`src/rtl/mem_arb_pkg.sv`:
```
// mem_arb_pkg: shared types and constants for the fetch/load-store memory arbiter
package mem_arb_pkg;
  localparam int ADDR_W = 8;
  localparam int DATA_W = 32;
  localparam int MEM_DEPTH = 128;
  localparam logic [2:0] MEM_STAGE = 3'd3;
  localparam logic PORT_IF = 1'b0;
  localparam logic PORT_DM = 1'b1;
  typedef enum logic [1:0] {IDLE, ISSUE, RESP, ERR} state_e;
  function automatic logic in_range(input logic [ADDR_W-1:0] addr);
    return addr < ADDR_W'(MEM_DEPTH);
  endfunction
endpackage

```
`src/rtl/mem_arb_rr.sv`:
```
// mem_arb_rr: 2-way round-robin picker; last grant advances only on a real grant
module mem_arb_rr
  import mem_arb_pkg::*;
(
  input  logic       clock,
  input  logic       reset,
  input  logic [1:0] req,
  input  logic       advance,
  output logic       grant
);
  logic last_grant_q, last_grant_d;
  always_comb begin
    grant = req == 2'b01 ? PORT_IF : req == 2'b10 ? PORT_DM : ~last_grant_q;
    last_grant_d = advance ? grant : last_grant_q;
  end
  // Reset to the data port so fetch wins the first tie
  always_ff @(posedge clock) begin
    if (reset) last_grant_q <= PORT_DM;
    else last_grant_q <= last_grant_d;
  end
endmodule

```
`src/rtl/mem_arbiter.sv`:
```
// mem_arbiter: shares the stage-gated main memory between fetch and load/store ports
module mem_arbiter
  import mem_arb_pkg::*;
(
  input  logic              clock,
  input  logic              reset,
  input  logic              if_req,
  input  logic [ADDR_W-1:0] if_addr,
  output logic              if_ack,
  output logic [DATA_W-1:0] if_rdata,
  output logic              if_err,
  input  logic              dm_req,
  input  logic              dm_we,
  input  logic [ADDR_W-1:0] dm_addr,
  input  logic [DATA_W-1:0] dm_wdata,
  output logic              dm_ack,
  output logic [DATA_W-1:0] dm_rdata,
  output logic              dm_err,
  output logic              mem_write,
  output logic              mem_read,
  output logic [ADDR_W-1:0] mem_address,
  output logic [DATA_W-1:0] mem_invalue,
  output logic [2:0]        mem_stage,
  input  logic [DATA_W-1:0] mem_outvalue
);
  state_e state_q, state_d;
  logic port_q, port_d, we_q, we_d, grant, advance;
  logic [ADDR_W-1:0] addr_q, addr_d, req_addr;
  logic [DATA_W-1:0] wdata_q, wdata_d;
  logic issue, resp, err_st, done;
  assign advance = state_q == IDLE && (if_req || dm_req);
  mem_arb_rr u_rr (
    .clock  (clock),
    .reset  (reset),
    .req    ({dm_req, if_req}),
    .advance(advance),
    .grant  (grant)
  );
  assign req_addr = grant == PORT_DM ? dm_addr : if_addr;
  always_ff @(posedge clock) begin
    if (reset) begin
      state_q <= IDLE;
      port_q <= 1'b0;
      we_q <= 1'b0;
      addr_q <= '0;
      wdata_q <= '0;
    end else begin
      state_q <= state_d;
      port_q <= port_d;
      we_q <= we_d;
      addr_q <= addr_d;
      wdata_q <= wdata_d;
    end
  end
  always_comb begin
    state_d = state_q == ISSUE ? RESP :
              state_q != IDLE ? IDLE :
              !advance ? IDLE :
              in_range(req_addr) ? ISSUE : ERR;
    port_d = advance ? grant : port_q;
    we_d = advance ? (grant == PORT_DM && dm_we) : we_q;
    addr_d = advance ? req_addr : addr_q;
    wdata_d = advance ? (grant == PORT_DM ? dm_wdata : '0) : wdata_q;
  end
  // mem_stage also drops with reset so a store caught mid-ISSUE never commits
  always_comb begin
    issue = state_q == ISSUE;
    resp = state_q == RESP;
    err_st = state_q == ERR;
    done = resp || err_st;
    mem_write = issue && we_q;
    mem_read = issue && !we_q;
    mem_address = issue ? addr_q : '0;
    mem_invalue = issue ? wdata_q : '0;
    mem_stage = issue && !reset ? MEM_STAGE : 3'd0;
    if_ack = done && port_q == PORT_IF;
    if_err = err_st && port_q == PORT_IF;
    if_rdata = resp && port_q == PORT_IF ? mem_outvalue : '0;
    dm_ack = done && port_q == PORT_DM;
    dm_err = err_st && port_q == PORT_DM;
    dm_rdata = resp && port_q == PORT_DM && !we_q ? mem_outvalue : '0;
  end
endmodule

```
`config.mk`:
```
export PLATFORM = asap7
export DESIGN_NAME = mem_arbiter
export DESIGN_NICKNAME = d
export VERILOG_FILES = /design/src/rtl/mem_arb_pkg.sv /design/src/rtl/mem_arb_rr.sv /design/src/rtl/mem_arbiter.sv
export SDC_FILE = /design/constraint.sdc
export NUM_CORES = 1
export LEC_CHECK = 0
export ABC_AREA = 1
export BUFFER_PORTS_ARGS = -buffer_cell BUFx2_ASAP7_75t_R
export CAP_MARGIN = 0
export CORE_MARGIN = 1.2
export CORE_UTILIZATION = 50
export CORNER = TC
export DETAILED_ROUTE_END_ITERATION = 10
export PLACE_DENSITY_LB_ADDON = 0.3
export REMOVE_ABC_BUFFERS = 1
export SYNTH_ARGS = -nofsm -noshare
export SYNTH_HDL_FRONTEND = slang
export SYNTH_SLANG_ARGS = --single-unit
```
`constraint.sdc`:
```
# times in ps, capacitances in fF
create_clock -name clock -period 567 [get_ports clock]
set_clock_uncertainty 15 [all_clocks]
set_input_delay 141.75 -clock clock [delete_from_list [all_inputs] [get_ports clock]]
set_output_delay 141.75 -clock clock [all_outputs]
set_load 10 [all_outputs]
```
`asap7_excerpts/config.mk`:
```
# Excerpt of asap7/config.mk
# A value set with ?= is a default, which the design's own settings replace.
export DONT_USE_CELLS          = *x1p*_ASAP7* *xp*_ASAP7*
export DONT_USE_CELLS          += SDF* ICG*
export MIN_ROUTING_LAYER       ?= M2
export MIN_CLK_ROUTING_LAYER   ?= M4
export MAX_ROUTING_LAYER       ?= M7
```
`asap7_excerpts/tech.lef`:
```
# Excerpt of asap7/lef/asap7_tech_1x_201209.lef
LAYER M2
  TYPE ROUTING ;
  DIRECTION HORIZONTAL ;
  WIDTH 0.018 ;
  PITCH 0.045 0.036 ;
END M2
LAYER M3
  TYPE ROUTING ;
  DIRECTION VERTICAL ;
  PITCH 0.036 ;
  WIDTH 0.018 ;
END M3
LAYER M4
  TYPE ROUTING ;
  DIRECTION HORIZONTAL ;
  PITCH 0.048 ;
  WIDTH 0.024 ;
END M4
LAYER M5
  TYPE ROUTING ;
  DIRECTION VERTICAL ;
  PITCH 0.048 ;
  WIDTH 0.024 ;
END M5
LAYER M6
  TYPE ROUTING ;
  DIRECTION HORIZONTAL ;
  PITCH 0.064 ;
  WIDTH 0.032 ;
END M6
LAYER M7
  TYPE ROUTING ;
  DIRECTION VERTICAL ;
  PITCH 0.064 ;
  WIDTH 0.032 ;
  TYPE ROUTING ;
  DIRECTION VERTICAL ;
END M7
# Excerpt of asap7/lef/asap7sc7p5t_28_R_1x_220121a.lef
SITE asap7sc7p5t
  CLASS CORE ;
  SIZE 0.054 BY 0.270 ;
END asap7sc7p5t
```
`asap7_excerpts/setRC.tcl`:
```
# Excerpt of asap7/setRC.tcl
# Resistance in kohm and capacitance in fF, per um of wire. Final timing uses extracted values instead.
set_layer_rc -layer M2 -resistance 4.62311E-02 -capacitance 1.84542E-01
set_layer_rc -layer M3 -resistance 3.63251E-02 -capacitance 1.53955E-01
set_layer_rc -layer M4 -resistance 2.03083E-02 -capacitance 1.89434E-01
set_layer_rc -layer M5 -resistance 1.93005E-02 -capacitance 1.71593E-01
set_layer_rc -layer M6 -resistance 1.18619E-02 -capacitance 1.76146E-01
set_layer_rc -layer M7 -resistance 1.25311E-02 -capacitance 1.47030E-01
set_wire_rc -signal -resistance 3.23151E-02 -capacitance 1.73323E-01
set_wire_rc -clock -resistance 5.13971E-02 -capacitance 1.44549E-01
```
`asap7_excerpts/cells.lib`:
```
/* Excerpt of the cell library that the flow read, with its values unchanged. It holds, for a
   selection of cell families, the type with the most instances after synthesis (run 1). It also
   covers part of the worst setup path after layout (run 1). Delay tables are given for some arcs of
   that path. Units and nominal conditions, the same in each file, are given once. Everything else
   is left out. */
/* asap7/lib/NLDM/asap7sc7p5t_INVBUF_RVT_TT_nldm_220122.lib.gz */
library (asap7sc7p5t_INVBUF_RVT_TT_nldm_211120) {
  delay_model : table_lookup;
  capacitive_load_unit (1,ff);
  leakage_power_unit : "1pW";
  time_unit : "1ps";
  voltage_unit : "1V";
  nom_temperature : 25;
  nom_voltage : 0.7;
  operating_conditions (PVT_0P7V_25C) {
    process : 1;
    temperature : 25;
    voltage : 0.7;
  }
  lu_table_template (delay_template_7x7_x1) {
    variable_1 : input_net_transition;
    variable_2 : total_output_net_capacitance;
  }
  cell (BUFx2_ASAP7_75t_R) {
    area : 0.0729;
    pin (Y) {
      direction : output;
      function : "A";
      timing () {
        related_pin : "A";
        timing_sense : positive_unate;
        timing_type : combinational;
        cell_rise (delay_template_7x7_x1) {
          index_1 ("5, 10, 20, 40, 80, 160, 320");
          index_2 ("1.44, 2.88, 5.76, 11.52, 23.04, 46.08, 92.16");
          values ( \
            "17.1391, 20.4947, 26.5415, 38.1179, 60.9729, 106.576, 197.685", \
            "18.9382, 22.2233, 28.3809, 39.8884, 62.7182, 108.327, 199.436", \
            "22.2077, 25.515, 31.5351, 43.0399, 65.9169, 111.526, 202.637", \
            "27.6291, 31.04, 37.1229, 48.6769, 71.4952, 117.088, 208.215", \
            "34.9755, 38.488, 44.615, 56.2311, 79.1033, 124.755, 215.846", \
            "44.65, 48.4698, 54.6971, 66.3408, 89.2373, 135.164, 226.117", \
            "56.8816, 61.3067, 67.9985, 79.7046, 102.412, 148.057, 239.265" \
          );
        }
      }
    }
    pin (A) {
      direction : input;
      capacitance : 0.534279;
      rise_capacitance : 0.534279;
      fall_capacitance : 0.53423;
    }
  }
  cell (INVx1_ASAP7_75t_R) {
    area : 0.04374;
    leakage_power () {
      value : 51.1588;
    }
    pin (Y) {
      direction : output;
      function : "!A";
    }
    pin (A) {
      direction : input;
      capacitance : 0.619928;
      rise_capacitance : 0.619928;
      fall_capacitance : 0.619647;
    }
  }
}
/* asap7/lib/NLDM/asap7sc7p5t_OA_RVT_TT_nldm_211120.lib.gz */
library (asap7sc7p5t_OA_RVT_TT_nldm_211120) {
  cell (OAI21x1_ASAP7_75t_R) {
    area : 0.11664;
    leakage_power () {
      value : 140.085;
    }
    pin (Y) {
      direction : output;
      function : "(!A1 * !A2) + (!B)";
    }
    pin (A1) {
      direction : input;
      capacitance : 1.1124;
      rise_capacitance : 1.1124;
      fall_capacitance : 1.09705;
    }
    pin (A2) {
      direction : input;
      capacitance : 0.952497;
      rise_capacitance : 0.952497;
      fall_capacitance : 0.952422;
    }
    pin (B) {
      direction : input;
      capacitance : 1.25069;
      rise_capacitance : 1.24855;
      fall_capacitance : 1.25069;
    }
  }
}
/* asap7/lib/NLDM/asap7sc7p5t_SEQ_RVT_TT_nldm_220123.lib */
library (asap7sc7p5t_SEQ_RVT_TT_nldm_220123) {
  lu_table_template (delay_template_7x7) {
    variable_1 : input_net_transition;
    variable_2 : total_output_net_capacitance;
  }
  cell (DFFHQNx1_ASAP7_75t_R) {
    area : 0.2916;
    leakage_power () {
      value : 229.737;
    }
    pin (QN) {
      direction : output;
      function : "IQN";
      timing () {
        related_pin : "CLK";
        timing_sense : non_unate;
        timing_type : rising_edge;
        cell_fall (delay_template_7x7) {
          index_1 ("5, 10, 20, 40, 80, 160, 320");
          index_2 ("0.72, 1.44, 2.88, 5.76, 11.52, 23.04, 46.08");
          values ( \
            "45.3965, 50.6291, 58.9449, 71.3712, 92.0028, 130.155, 205.035", \
            "47.1353, 52.3665, 60.6831, 73.1098, 93.7363, 131.906, 206.78", \
            "50.4067, 55.6394, 63.9543, 76.3841, 97.0178, 135.181, 210.049", \
            "56.0443, 61.2689, 69.5821, 82.014, 102.663, 140.816, 215.688", \
            "63.7522, 69.0054, 77.3232, 89.7627, 110.403, 148.556, 223.446", \
            "74.2208, 79.4393, 87.7537, 100.194, 120.85, 159.017, 233.905", \
            "88.24, 93.4425, 101.744, 114.199, 134.848, 173.039, 247.907" \
          );
        }
      }
    }
    pin (CLK) {
      direction : input;
      capacitance : 0.474736;
      rise_capacitance : 0.474467;
      fall_capacitance : 0.474736;
    }
    pin (D) {
      direction : input;
      capacitance : 0.558822;
      rise_capacitance : 0.558822;
      fall_capacitance : 0.555706;
    }
    ff (IQN,IQNN) {
      clocked_on : "CLK";
      next_state : "!D";
    }
  }
}
/* asap7/lib/NLDM/asap7sc7p5t_SIMPLE_RVT_TT_nldm_211120.lib.gz */
library (asap7sc7p5t_SIMPLE_RVT_TT_nldm_211120) {
  lu_table_template (delay_template_7x7_x1) {
    variable_1 : input_net_transition;
    variable_2 : total_output_net_capacitance;
  }
  cell (AND2x2_ASAP7_75t_R) {
    area : 0.08748;
    pin (Y) {
      direction : output;
      function : "(A * B)";
      timing () {
        related_pin : "B";
        timing_sense : positive_unate;
        timing_type : combinational;
        cell_rise (delay_template_7x7_x1) {
          index_1 ("5, 10, 20, 40, 80, 160, 320");
          index_2 ("1.44, 2.88, 5.76, 11.52, 23.04, 46.08, 92.16");
          values ( \
            "19.3874, 22.9997, 29.2926, 41.028, 63.9819, 109.645, 200.823", \
            "21.042, 24.6474, 30.9179, 42.684, 65.5665, 111.298, 202.421", \
            "24.0901, 27.6689, 33.958, 45.7099, 68.6626, 114.338, 205.529", \
            "29.1856, 32.8519, 39.2134, 50.9233, 73.883, 119.549, 210.757", \
            "35.9253, 39.6315, 46.0417, 57.8838, 80.9535, 126.654, 217.862", \
            "44.7857, 48.6958, 55.1477, 66.9493, 90.0904, 136.087, 227.247", \
            "55.5272, 59.9823, 66.7524, 78.5316, 101.355, 147.208, 238.648" \
          );
        }
      }
    }
    pin (A) {
      direction : input;
      capacitance : 0.483326;
      rise_capacitance : 0.483326;
      fall_capacitance : 0.470103;
    }
    pin (B) {
      direction : input;
      capacitance : 0.526322;
      rise_capacitance : 0.526025;
      fall_capacitance : 0.526322;
    }
  }
  cell (AND3x1_ASAP7_75t_R) {
    area : 0.08748;
    leakage_power () {
      value : 100.76;
    }
    pin (Y) {
      direction : output;
      function : "(A * B * C)";
    }
    pin (A) {
      direction : input;
      capacitance : 0.589755;
      rise_capacitance : 0.589102;
      fall_capacitance : 0.589755;
    }
    pin (B) {
      direction : input;
      capacitance : 0.553015;
      rise_capacitance : 0.553015;
      fall_capacitance : 0.541101;
    }
    pin (C) {
      direction : input;
      capacitance : 0.55229;
      rise_capacitance : 0.55229;
      fall_capacitance : 0.539277;
    }
  }
  cell (NAND2x1_ASAP7_75t_R) {
    area : 0.08748;
    leakage_power () {
      value : 91.2355;
    }
    pin (Y) {
      direction : output;
      function : "(!A) + (!B)";
    }
    pin (A) {
      direction : input;
      capacitance : 0.990183;
      rise_capacitance : 0.990183;
      fall_capacitance : 0.953971;
    }
    pin (B) {
      direction : input;
      capacitance : 0.990331;
      rise_capacitance : 0.988843;
      fall_capacitance : 0.990331;
    }
  }
}
```
# Use of the excerpt's cells after synthesis (run 1)
[synth_cell_usage] cell_type="NAND2x1" count=83 total_area_um2=7.261
[synth_cell_usage] cell_type="AND3x1" count=78 total_area_um2=6.823
[synth_cell_usage] cell_type="INVx1" count=65 total_area_um2=2.843
[synth_cell_usage] cell_type="DFFHQNx1" count=45 total_area_um2=13.122
[synth_cell_usage] cell_type="OAI21x1" count=45 total_area_um2=5.249
[synth_cell_usage] cell_type="AND2x2" count=34 total_area_um2=2.974
[synth_cell_usage] cell_type="BUFx2" count=26 total_area_um2=1.895
[synth_cell_usage] cell_type="types not in the excerpt (12)" count=35 total_area_um2=4.520
[synth_cell_usage] cell_type="all cells" count=411 total_area_um2=44.688

# Slew, load and delay along the final worst setup path (run 1)
# Extracted parasitics: loads include the wires, and delays are computed at the effective capacitance, not at the whole load.
[layout_launch] path_kind="register -> output" launch_clk_at_ps=54.1
[layout_arcs] cell_type="DFFHQNx1" pins="CLK to QN" edges="rise to fall" wire_delay_in_ps=0.0 input_slew_ps=38.3 fanout=2 output_load_fF=1.38 cell_delay_ps=60.3
[layout_arcs] cell_type="BUFx3" pins="A to Y" edges="fall to fall" wire_delay_in_ps=0.1 input_slew_ps=24.3 fanout=18 output_load_fF=12.89 cell_delay_ps=36.6
[layout_arcs] cell_type="NOR2x1" pins="B to Y" edges="fall to rise" wire_delay_in_ps=1.1 input_slew_ps=35.8 fanout=3 output_load_fF=1.89 cell_delay_ps=21.6
[layout_arcs] cell_type="AND3x1" pins="A to Y" edges="rise to rise" wire_delay_in_ps=0.2 input_slew_ps=27.3 fanout=32 output_load_fF=19.78 cell_delay_ps=104.2
[layout_arcs] cell_type="AND2x2" pins="B to Y" edges="rise to rise" wire_delay_in_ps=1.8 input_slew_ps=186.1 fanout=1 output_load_fF=0.85 cell_delay_ps=44.9
[layout_arcs] cell_type="BUFx2" pins="A to Y" edges="rise to rise" wire_delay_in_ps=0.1 input_slew_ps=14.6 fanout=1 output_load_fF=10.68 cell_delay_ps=38.7
[layout_capture] t_arrival_ps=365.4 required_time_ps=410.2 slack_ps=44.9

==> impl_metrics.ini, run 1 <==
[status]
status = complete, no violations

[worst_setup_path]
slowest_stage = AND3x1
cp_cell_sequence = BUFx3 -> NOR2x1 -> AND3x1 -> AND2x2 -> BUFx2
crit_fanout = 32
cp.required_ps = 410
endpoint_kind = primary output
cp_top_family = simple AND/OR/NAND/NOR gates
cp-start-kind = register
worstPathArrival_ps = 365
crit_type = register to primary output
cp_num_buf_inv = 2
slowest_delay_ps = 104
reg2reg_slack_ps = 261

[placed_design]
hpwlAfterDp_um = 957
io_buffer_count = 196
dp_slack_ps = 110
gp_congestion = 0.530

[route]
initialDrtViolationCount = 39
routedWlPerCell_um = 1.79
viasPerCell = 5.95
final_antenna_net_count = 0
wirelength_um = 1180
drc_errors = 0
vias = 3911
dr.pass1.iters = 3

[clocking]
ctsHoldBuffers = 0
htreeDepth = 2
cts.clk_slew.worst_paths_ps = 38
cts_tree = built
cts_sinks = 45
cts_setup_buffers = 0
clockRootBuffer = BUFx2
numCtsBuffers = 5
cts_buffer_depth = 2
cts_resized = 0
clk_latency_ps = 54

[floorplan]
die_area_um2 = 140
std_cell_rows = 34
die_w_um = 11.9
die_h_um = 11.9
ios = 198
coreArea_um2 = 86.3
start_util_pct = 51.8

[final_layout]
area_delta_synth_final_pct = 33.1
fillers = 528
seq_area_um2 = 13.1
final_core_util_pct = 69.0
drive_above_1_share_pct = 43.3
multi_input_area_um2 = 25.9
final_common_cell = BUFx2
num_antenna_cells = 0
final_nets = 673
final_cell_mix = BUFx2, NAND2x1, AND3x1

[power]
pwr_density_cell_mw_per_mm2 = 4710
leakage_nw = 57.6
power_uw = 281
peakVddDrop_mv = 1.58

[timing]
setup_viol = 0
period_share_pct = 92.1
fmax_mhz = 1920
finalMaxSlewViolations = 0
grt_setup_unrepaired = false
slew-limit-headroom_pct = 40.3
tightestPinTransition_ps = 191
period_minus_slack_ps = 522
hold_viol = 0
setup_ws_ps = 44.9

[worst_hold_path]
hold_class = register to register

[flow_run]
cap_violations = 0

[global_routing]
grt_usage_pct = 9.91
grt_pass1_wl_um = 1820
gr-total-overflow = 0
grt_pass1_vias = 3779
grt_max_degree = 46

[synthesis]
ys_seq_area_share_pct = 29.4
syn_inst = 411
yosysWarnings = 1
syn_area_per_cell_um2 = 0.109
synthDistinctLibCells = 19
ys_seq_elements = 45
netlist_area_um2 = 44.7
-- final timing paths --
kind | start | to | cells past startpoint
worst max-delay path | state_q[1]$_SDFF_PP0_ | dm_rdata[2] | 5
worst min-delay path | port_q$_SDFFE_PP0P_ | port_q$_SDFFE_PP0P_ | 1
worst min register to register | port_q$_SDFFE_PP0P_ | port_q$_SDFFE_PP0P_ | 1
worst max register to register | u_rr.last_grant_q$_SDFFE_PP1P_ | wdata_q[14]$_SDFFE_PP0P_ | 4
-- registers in the layout, summed over array words and instances (netlist names) --
signal	count
we_q	1
u_rr.last_grant_q	1
wdata_q	32
state_q	2
addr_q	8
port_q	1
-- cell usage after synthesis --
master / n / area [um^2]
AND2x4: 1 / 0.146
NOR2x1: 1 / 0.0875
AND2x2: 34 / 2.97
BUFx5: 1 / 0.117
BUFx3: 3 / 0.262
BUFx2: 26 / 1.90
AOI21x1: 10 / 1.17
TIELOx1: 1 / 0.0437
NAND2x2: 2 / 0.292
NOR2x2: 3 / 0.437
NOR3x1: 7 / 1.12
OAI21x1: 45 / 5.25
INVx1: 65 / 2.84
NAND3x2: 1 / 0.292
INVx2: 2 / 0.117
AND3x1: 78 / 6.82
BUFx6f: 3 / 0.437
NAND2x1: 83 / 7.26
DFFHQNx1: 45 / 13.1
-- cell type report --
cell class / count / area share (%)
Multi-Input combinational cell: 265 / 43.4
Timing Repair Buffer: 203 / 25.0
Sequential cell: 45 / 22.1
Inverter: 67 / 5.00
Tap cell: 68 / 3.33
Clock buffer: 7 / 0.931
Clock inverter: 1 / 0.123
Tie cell: 1 / 0.0735
-- worst reg2reg max path: cells and delay by family (launching register included) --
| kind | cells | stage delay (ps) |
|---|---|---|
| flops | 1 | 63 |
| compound gates | 2 | 101 |
| simple gates | 2 | 125 |
-- metrics by stage --
step / hold WS [ps] / cell area [um^2] / setup TNS (ps) / cells
2_1_floorplan: 42.8 / 42.0 / -68.9 / 378
3_3_place_gp: 45.9 / 58.9 / 0 / 649
3_5_place_dp: 46.8 / 58.9 / 0 / 649
4_1_cts: 45.6 / 59.5 / 0 / 657
5_1_grt: 48.1 / 59.5 / 0 / 657
6_report: 45.0 / 59.5 / 0 / 657
-- where the power goes --
part,switching (mW),total (mW),internal [mW]
Sequential,0.00286,0.109,0.106
Clock,0.0302,0.0449,0.0147
Combinational,0.0914,0.127,0.0356
-- layer usage --
| layer | wire (um) | global-route usage (%) | up-vias | part of all wire [%] |
|---|---|---|---|---|
| M1 | - | - | 1624 | - |
| M2 | 416 | 21.1 | 1944 | 35 |
| M3 | 492 | 18.4 | 282 | 42 |
| M4 | 201 | 5.87 | 61 | 17 |
| M5 | 64 | 3.35 | 0 | 5.4 |
| M6 | 0 | 0 | 0 | 0 |
| M7 | 0 | 0 | - | 0 |
-- cell families (layout without fill, tap and decap cells) --
| group | after synthesis | after routing | share of synthesized area, % |
|---|---|---|---|
| and+or+nand+nor | 210 | 210 | 43.5 |
| buffers and inverters | 100 | 278 | 12.7 |
| DFF | 45 | 45 | 29.4 |
| AOI/OAI and AO/OA | 55 | 55 | 14.4 |
| other | 1 | 1 | 0.0979 |
No activity file was read; power rests on OpenSTA's default activity.
==> run 2: changes to the inputs <==
--- a/config.mk
+++ b/config.mk
@@ -9,7 +9,7 @@
 export BUFFER_PORTS_ARGS = -buffer_cell BUFx2_ASAP7_75t_R
 export CAP_MARGIN = 0
 export CORE_MARGIN = 1.2
-export CORE_UTILIZATION = 50
+export CORE_UTILIZATION = 47
 export CORNER = TC
 export DETAILED_ROUTE_END_ITERATION = 10
 export PLACE_DENSITY_LB_ADDON = 0.3
==> constraint.sdc (replaced) <==
# times in ps, capacitances in fF
create_clock -name clock -period 540 [get_ports clock]
set_clock_uncertainty 15 [all_clocks]
set_input_delay 135 -clock clock [delete_from_list [all_inputs] [get_ports clock]]
set_output_delay 135 -clock clock [all_outputs]
set_load 10 [all_outputs]
==> impl_metrics.ini, run 2 (synthesized netlist as in run 1, its figures left out) <==
[worst_setup_path]
worstPathArrival_ps = 347
cp.required_ps = 390
r2r_cells = 4
r2r_start = u_rr.last_grant_q$_SDFFE_PP1P_
cp-start-kind = register
crit_fanout = 33
startpoint = state_q[1]$_SDFF_PP0_
endpoint_kind = primary output
crit_type = register to primary output

[global_routing]
m3_usage_pct = 17.6
grtUsagem4_pct = 5.27
m2_usage_pct = 20.2
grt_pass1_vias = 3872
grt_max_degree = 34
grt_usage_pct = 9.47
grt_pass1_wl_um = 1870
grt_busiest_layer = M2
gr-total-overflow = 0

[route]
final_antenna_net_count = 0
initialDrtViolationCount = 59
dr.pass1.iters = 3
routedWlPerCell_um = 1.80
wirelength_um = 1190
viasPerCell = 5.99
drc_errors = 0
vias = 3955

[worst_hold_path]
hp-start = port_q$_SDFFE_PP0P_
hold_class = register to register
hold_path_depth = 1

[final_layout]
top_register = wdata_q
reg_top3 = wdata_q: 32 flops, addr_q: 8 flops, state_q: 2 flops
drive_above_1_share_pct = 43.2
final_cell_mix = BUFx2, NAND2x1, AND3x1
fin_cells = 660
area_delta_synth_final_pct = 33.4
final_common_cell = BUFx2
final_nets = 674
num_antenna_cells = 0
largest_reg_flops = 32

[clocking]
cts.clk_slew.worst_paths_ps = 45
numCtsBuffers = 5
clockRootBuffer = BUFx2
ctsHoldBuffers = 0
htreeDepth = 2
cts_tree = built
cts_sinks = 45
cts_setup_buffers = 0
clk_latency_ps = 56
cts_buffer_depth = 2
cts_resized = 0

[floorplan]
std_cell_rows = 35
ios = 198
die_w_um = 12.2
coreArea_um2 = 91.3
start_util_pct = 48.9
die_h_um = 12.2
die_area_um2 = 148

[status]
status = complete, no violations

[placed_design]
dp_slack_ps = 111
hpwlAfterDp_um = 957
io_buffer_count = 196
gp_congestion = 0.514
dp.cells = 652

[power]
pwr_density_cell_mw_per_mm2 = 4960
power_uw = 296
leakage_nw = 57.8
peakVddDrop_mv = 1.66

[timing]
period_minus_slack_ps = 497
hold_viol = 0
grt_setup_unrepaired = false
fmax_mhz = 2010
slew-limit-headroom_pct = 37.6
finalMaxSlewViolations = 0
tightestPinTransition_ps = 200
period_share_pct = 92.1
setup_ws_ps = 42.6
setup_viol = 0

[flow_run]
cap_violations = 0
-- run 2: per-stage QoR --
| stage | util (%) | cell area (um^2) | setup TNS [ps] | hold WS (ps) |
|---|---|---|---|---|
| finish | 65.3 | 59.6 | 0 | 44.0 |
| floorplan | - | 42.0 | -757 | 42.8 |
| global route | 65.3 | 59.6 | 0 | 46.8 |
| global placement | 64.6 | 59.0 | 0 | 44.0 |
| detailed placement | 64.6 | 59.0 | 0 | 45.1 |
| CTS | 65.3 | 59.6 | 0 | 44.2 |
-- run 2: worst max-delay path, stage by stage, from the launching register on --
cell and delay, ps:
DFFHQNx1 69, BUFx3 46, INVx1 22, AND2x2 68
AND3x1 41, BUFx2 38
-- run 2: layout make-up --
class | count | area (um^2)
fillers | 560 | 31.7
multi-input cells | 265 | 25.9
well taps | 70 | 2.04
clock inverters | 3 | 0.262
repair buffers | 204 | 15.0
tie cells | 1 | 0.0437
flip-flops and latches | 45 | 13.1
clock buffers | 5 | 0.365
inverters | 67 | 2.96
-- run 2: where the power goes --
part | internal, mW | switching [mW]
Combinational | 0.0377 | 0.0964
Clock | 0.0125 | 0.0349
Sequential | 0.111 | 0.00325
Total | 0.161 | 0.135
-- run 2: metal layers --
layer  share of wire, %  routed length [um]
M6                    0                   0
M4                   15                 181
M5                  6.0                  72
M7                    0                   0
M3                   42                 503
M2                   36                 433
-- run 2: path summary, 6_finish.rpt --
check                                                end  slack [ps]
worst max-delay path                        if_rdata[15]          43
worst max register to register  wdata_q[12]$_SDFFE_PP0P_         225
worst min register to register       port_q$_SDFFE_PP0P_          44
worst min-delay path                 port_q$_SDFFE_PP0P_          44
==> run 3: changes to the inputs <==
--- a/config.mk
+++ b/config.mk
@@ -14,6 +14,7 @@
 export DETAILED_ROUTE_END_ITERATION = 10
 export PLACE_DENSITY_LB_ADDON = 0.3
 export REMOVE_ABC_BUFFERS = 1
+export SKIP_CTS_REPAIR_TIMING = 1
 export SYNTH_ARGS = -nofsm -noshare
 export SYNTH_HDL_FRONTEND = slang
 export SYNTH_SLANG_ARGS = --single-unit
==> constraint.sdc (replaced) <==
# times in ps, capacitances in fF
create_clock -name clock -period 460 [get_ports clock]
set_clock_uncertainty 15 [all_clocks]
set_input_delay 115 -clock clock [delete_from_list [all_inputs] [get_ports clock]]
set_output_delay 115 -clock clock [all_outputs]
set_load 10 [all_outputs]
==> impl_metrics.ini, run 3 (synthesized netlist as in run 1, its figures left out) <==
[final_layout]
seq_area_um2 = 13.1
fin_area_um2 = 60.2
multi_input_area_um2 = 25.9
fillers = 524
largest_reg_flops = 32
drive_above_1_share_pct = 43.4
fin_cells = 662
area_delta_synth_final_pct = 34.8
final_nets = 676
top_register = wdata_q
num_antenna_cells = 0
final_cell_mix = BUFx2, NAND2x1, AND3x1
reg_top3 = wdata_q: 32 flops, addr_q: 8 flops, state_q: 2 flops
final_common_cell = BUFx2

[power]
peakVddDrop_mv = 2.22
p_int_uw = 210
pwr_density_cell_mw_per_mm2 = 6120
pwr-share-comb_pct = 42.9
clockPowerShare_pct = 20.8
leakage_nw = 58.9
seqPwrFrac_pct = 36.4
power_uw = 368
netSwitchingFraction_pct = 42.9
net-switching-power_uw = 158

[clocking]
cts_tree = built
cts.clk_slew.worst_paths_ps = 43
cts_sinks = 45
cts_buffer_depth = 2
clockRootBuffer = BUFx2
htreeDepth = 2
clk_latency_ps = 56
numCtsBuffers = 5

[timing]
period_minus_slack_ps = 442
finalMaxSlewViolations = 0
finalSetupTns_ps = 0
grt_setup_unrepaired = false
slew-limit-headroom_pct = 56.7
hold_viol = 0
period_share_pct = 96.0
setup_viol = 0
worst_hold_slack_ps = 44.7
tightestPinTransition_ps = 139
fmax_mhz = 2260

[route]
drc_errors = 0
vias = 3958
final_antenna_net_count = 0
routedWlPerCell_um = 1.77
wirelength_um = 1170
initialDrtViolationCount = 39
dr.pass1.iters = 2
viasPerCell = 5.98

[worst_setup_path]
reg2reg_slack_ps = 168
r2r-end = wdata_q[23]$_SDFFE_PP0P_
cp.required_ps = 330
crit_type = register to primary output
startpoint = state_q[0]$_SDFF_PP0_
endpoint_kind = primary output
r2r_start = state_q[1]$_SDFF_PP0_
crit_fanout = 34
endpoint = dm_rdata[16]
cp-start-kind = register
worstPathArrival_ps = 312
r2r_cells = 6

[global_routing]
grtUsagem4_pct = 4.68
grt_max_degree = 46
m3_usage_pct = 16.6
m2_usage_pct = 22.3
grt_busiest_layer = M2
gr-total-overflow = 0
grt_pass1_wl_um = 1880
grt_usage_pct = 9.51
grt_pass1_vias = 3858

[floorplan]
die_w_um = 12.2
coreArea_um2 = 91.3
std_cell_rows = 35
die_h_um = 12.2
ios = 198
start_util_pct = 48.9
die_area_um2 = 148

[worst_hold_path]
hold_class = register to register

[placed_design]
io_buffer_count = 196
gp_congestion = 0.515
placed_area_um2 = 59.2
dp.cells = 654
hpwlAfterDp_um = 950

[flow_run]
cap_violations = 0

[status]
status = complete, no violations
-- run 3: changes by cell type in the layout (fill, tap and decap cells not counted), sizes merged --
cell / delta
BUF: +3
INV: -1
-- run 3: power groups by stage --
stage | logic [mW] | registers [mW] | clock network (mW)
after floorplan | 0.112 | 0.145 | 0
after global placement | 0.157 | 0.140 | 0
after detailed placement | 0.159 | 0.140 | 0
after CTS | 0.159 | 0.134 | 0.0768
after global routing | 0.165 | 0.135 | 0.0801
final | 0.158 | 0.134 | 0.0765
-- run 3: worst min path at each step --
stage / end / cells past startpoint / slack (ps) / start
4_1_cts: port_q$_SDFFE_PP0P_ / 1 / 45 / port_q$_SDFFE_PP0P_
5_1_grt: port_q$_SDFFE_PP0P_ / 1 / 48 / port_q$_SDFFE_PP0P_
6_report: port_q$_SDFFE_PP0P_ / 1 / 45 / port_q$_SDFFE_PP0P_
2_1_floorplan: port_q$_SDFFE_PP0P_ / 1 / 43 / port_q$_SDFFE_PP0P_
3_3_place_gp: port_q$_SDFFE_PP0P_ / 1 / 46 / port_q$_SDFFE_PP0P_
3_5_place_dp: port_q$_SDFFE_PP0P_ / 1 / 46 / port_q$_SDFFE_PP0P_
-- run 3: area by class of cell --
type / instances / share of cell area, %
multi-input cells: 265 / 42.9
clock buffers: 6 / 1.33
tie cells: 1 / 0.0726
well taps: 70 / 3.39
clock inverters: 2 / 0.290
flip-flops and latches: 45 / 21.8
inverters: 67 / 4.91
repair buffers: 206 / 25.3
-- run 3: critical path, cell delays in order, from the launching register on --
cell and delay [ps]:
DFFHQNx1 64, BUFx4f 42, AND3x1 31, BUFx3 42, AND2x2 32, BUFx2 37
-- run 3: stage by stage --
step | setup WS [ps] | util (%)
global placement | 86.1 | 64.9
finish | 18.2 | 66.0
CTS | 12.1 | 65.9
global route | 4.53 | 66.0
floorplan | -82.4 | -
detailed placement | 81.9 | 64.9
-- run 3: per-layer routing --
metal  wire (um)  vias up
M1             -     1630
M6             0        0
M5            65        0
M3           483      285
M4           161       68
M2           460     1975
M7             0        -
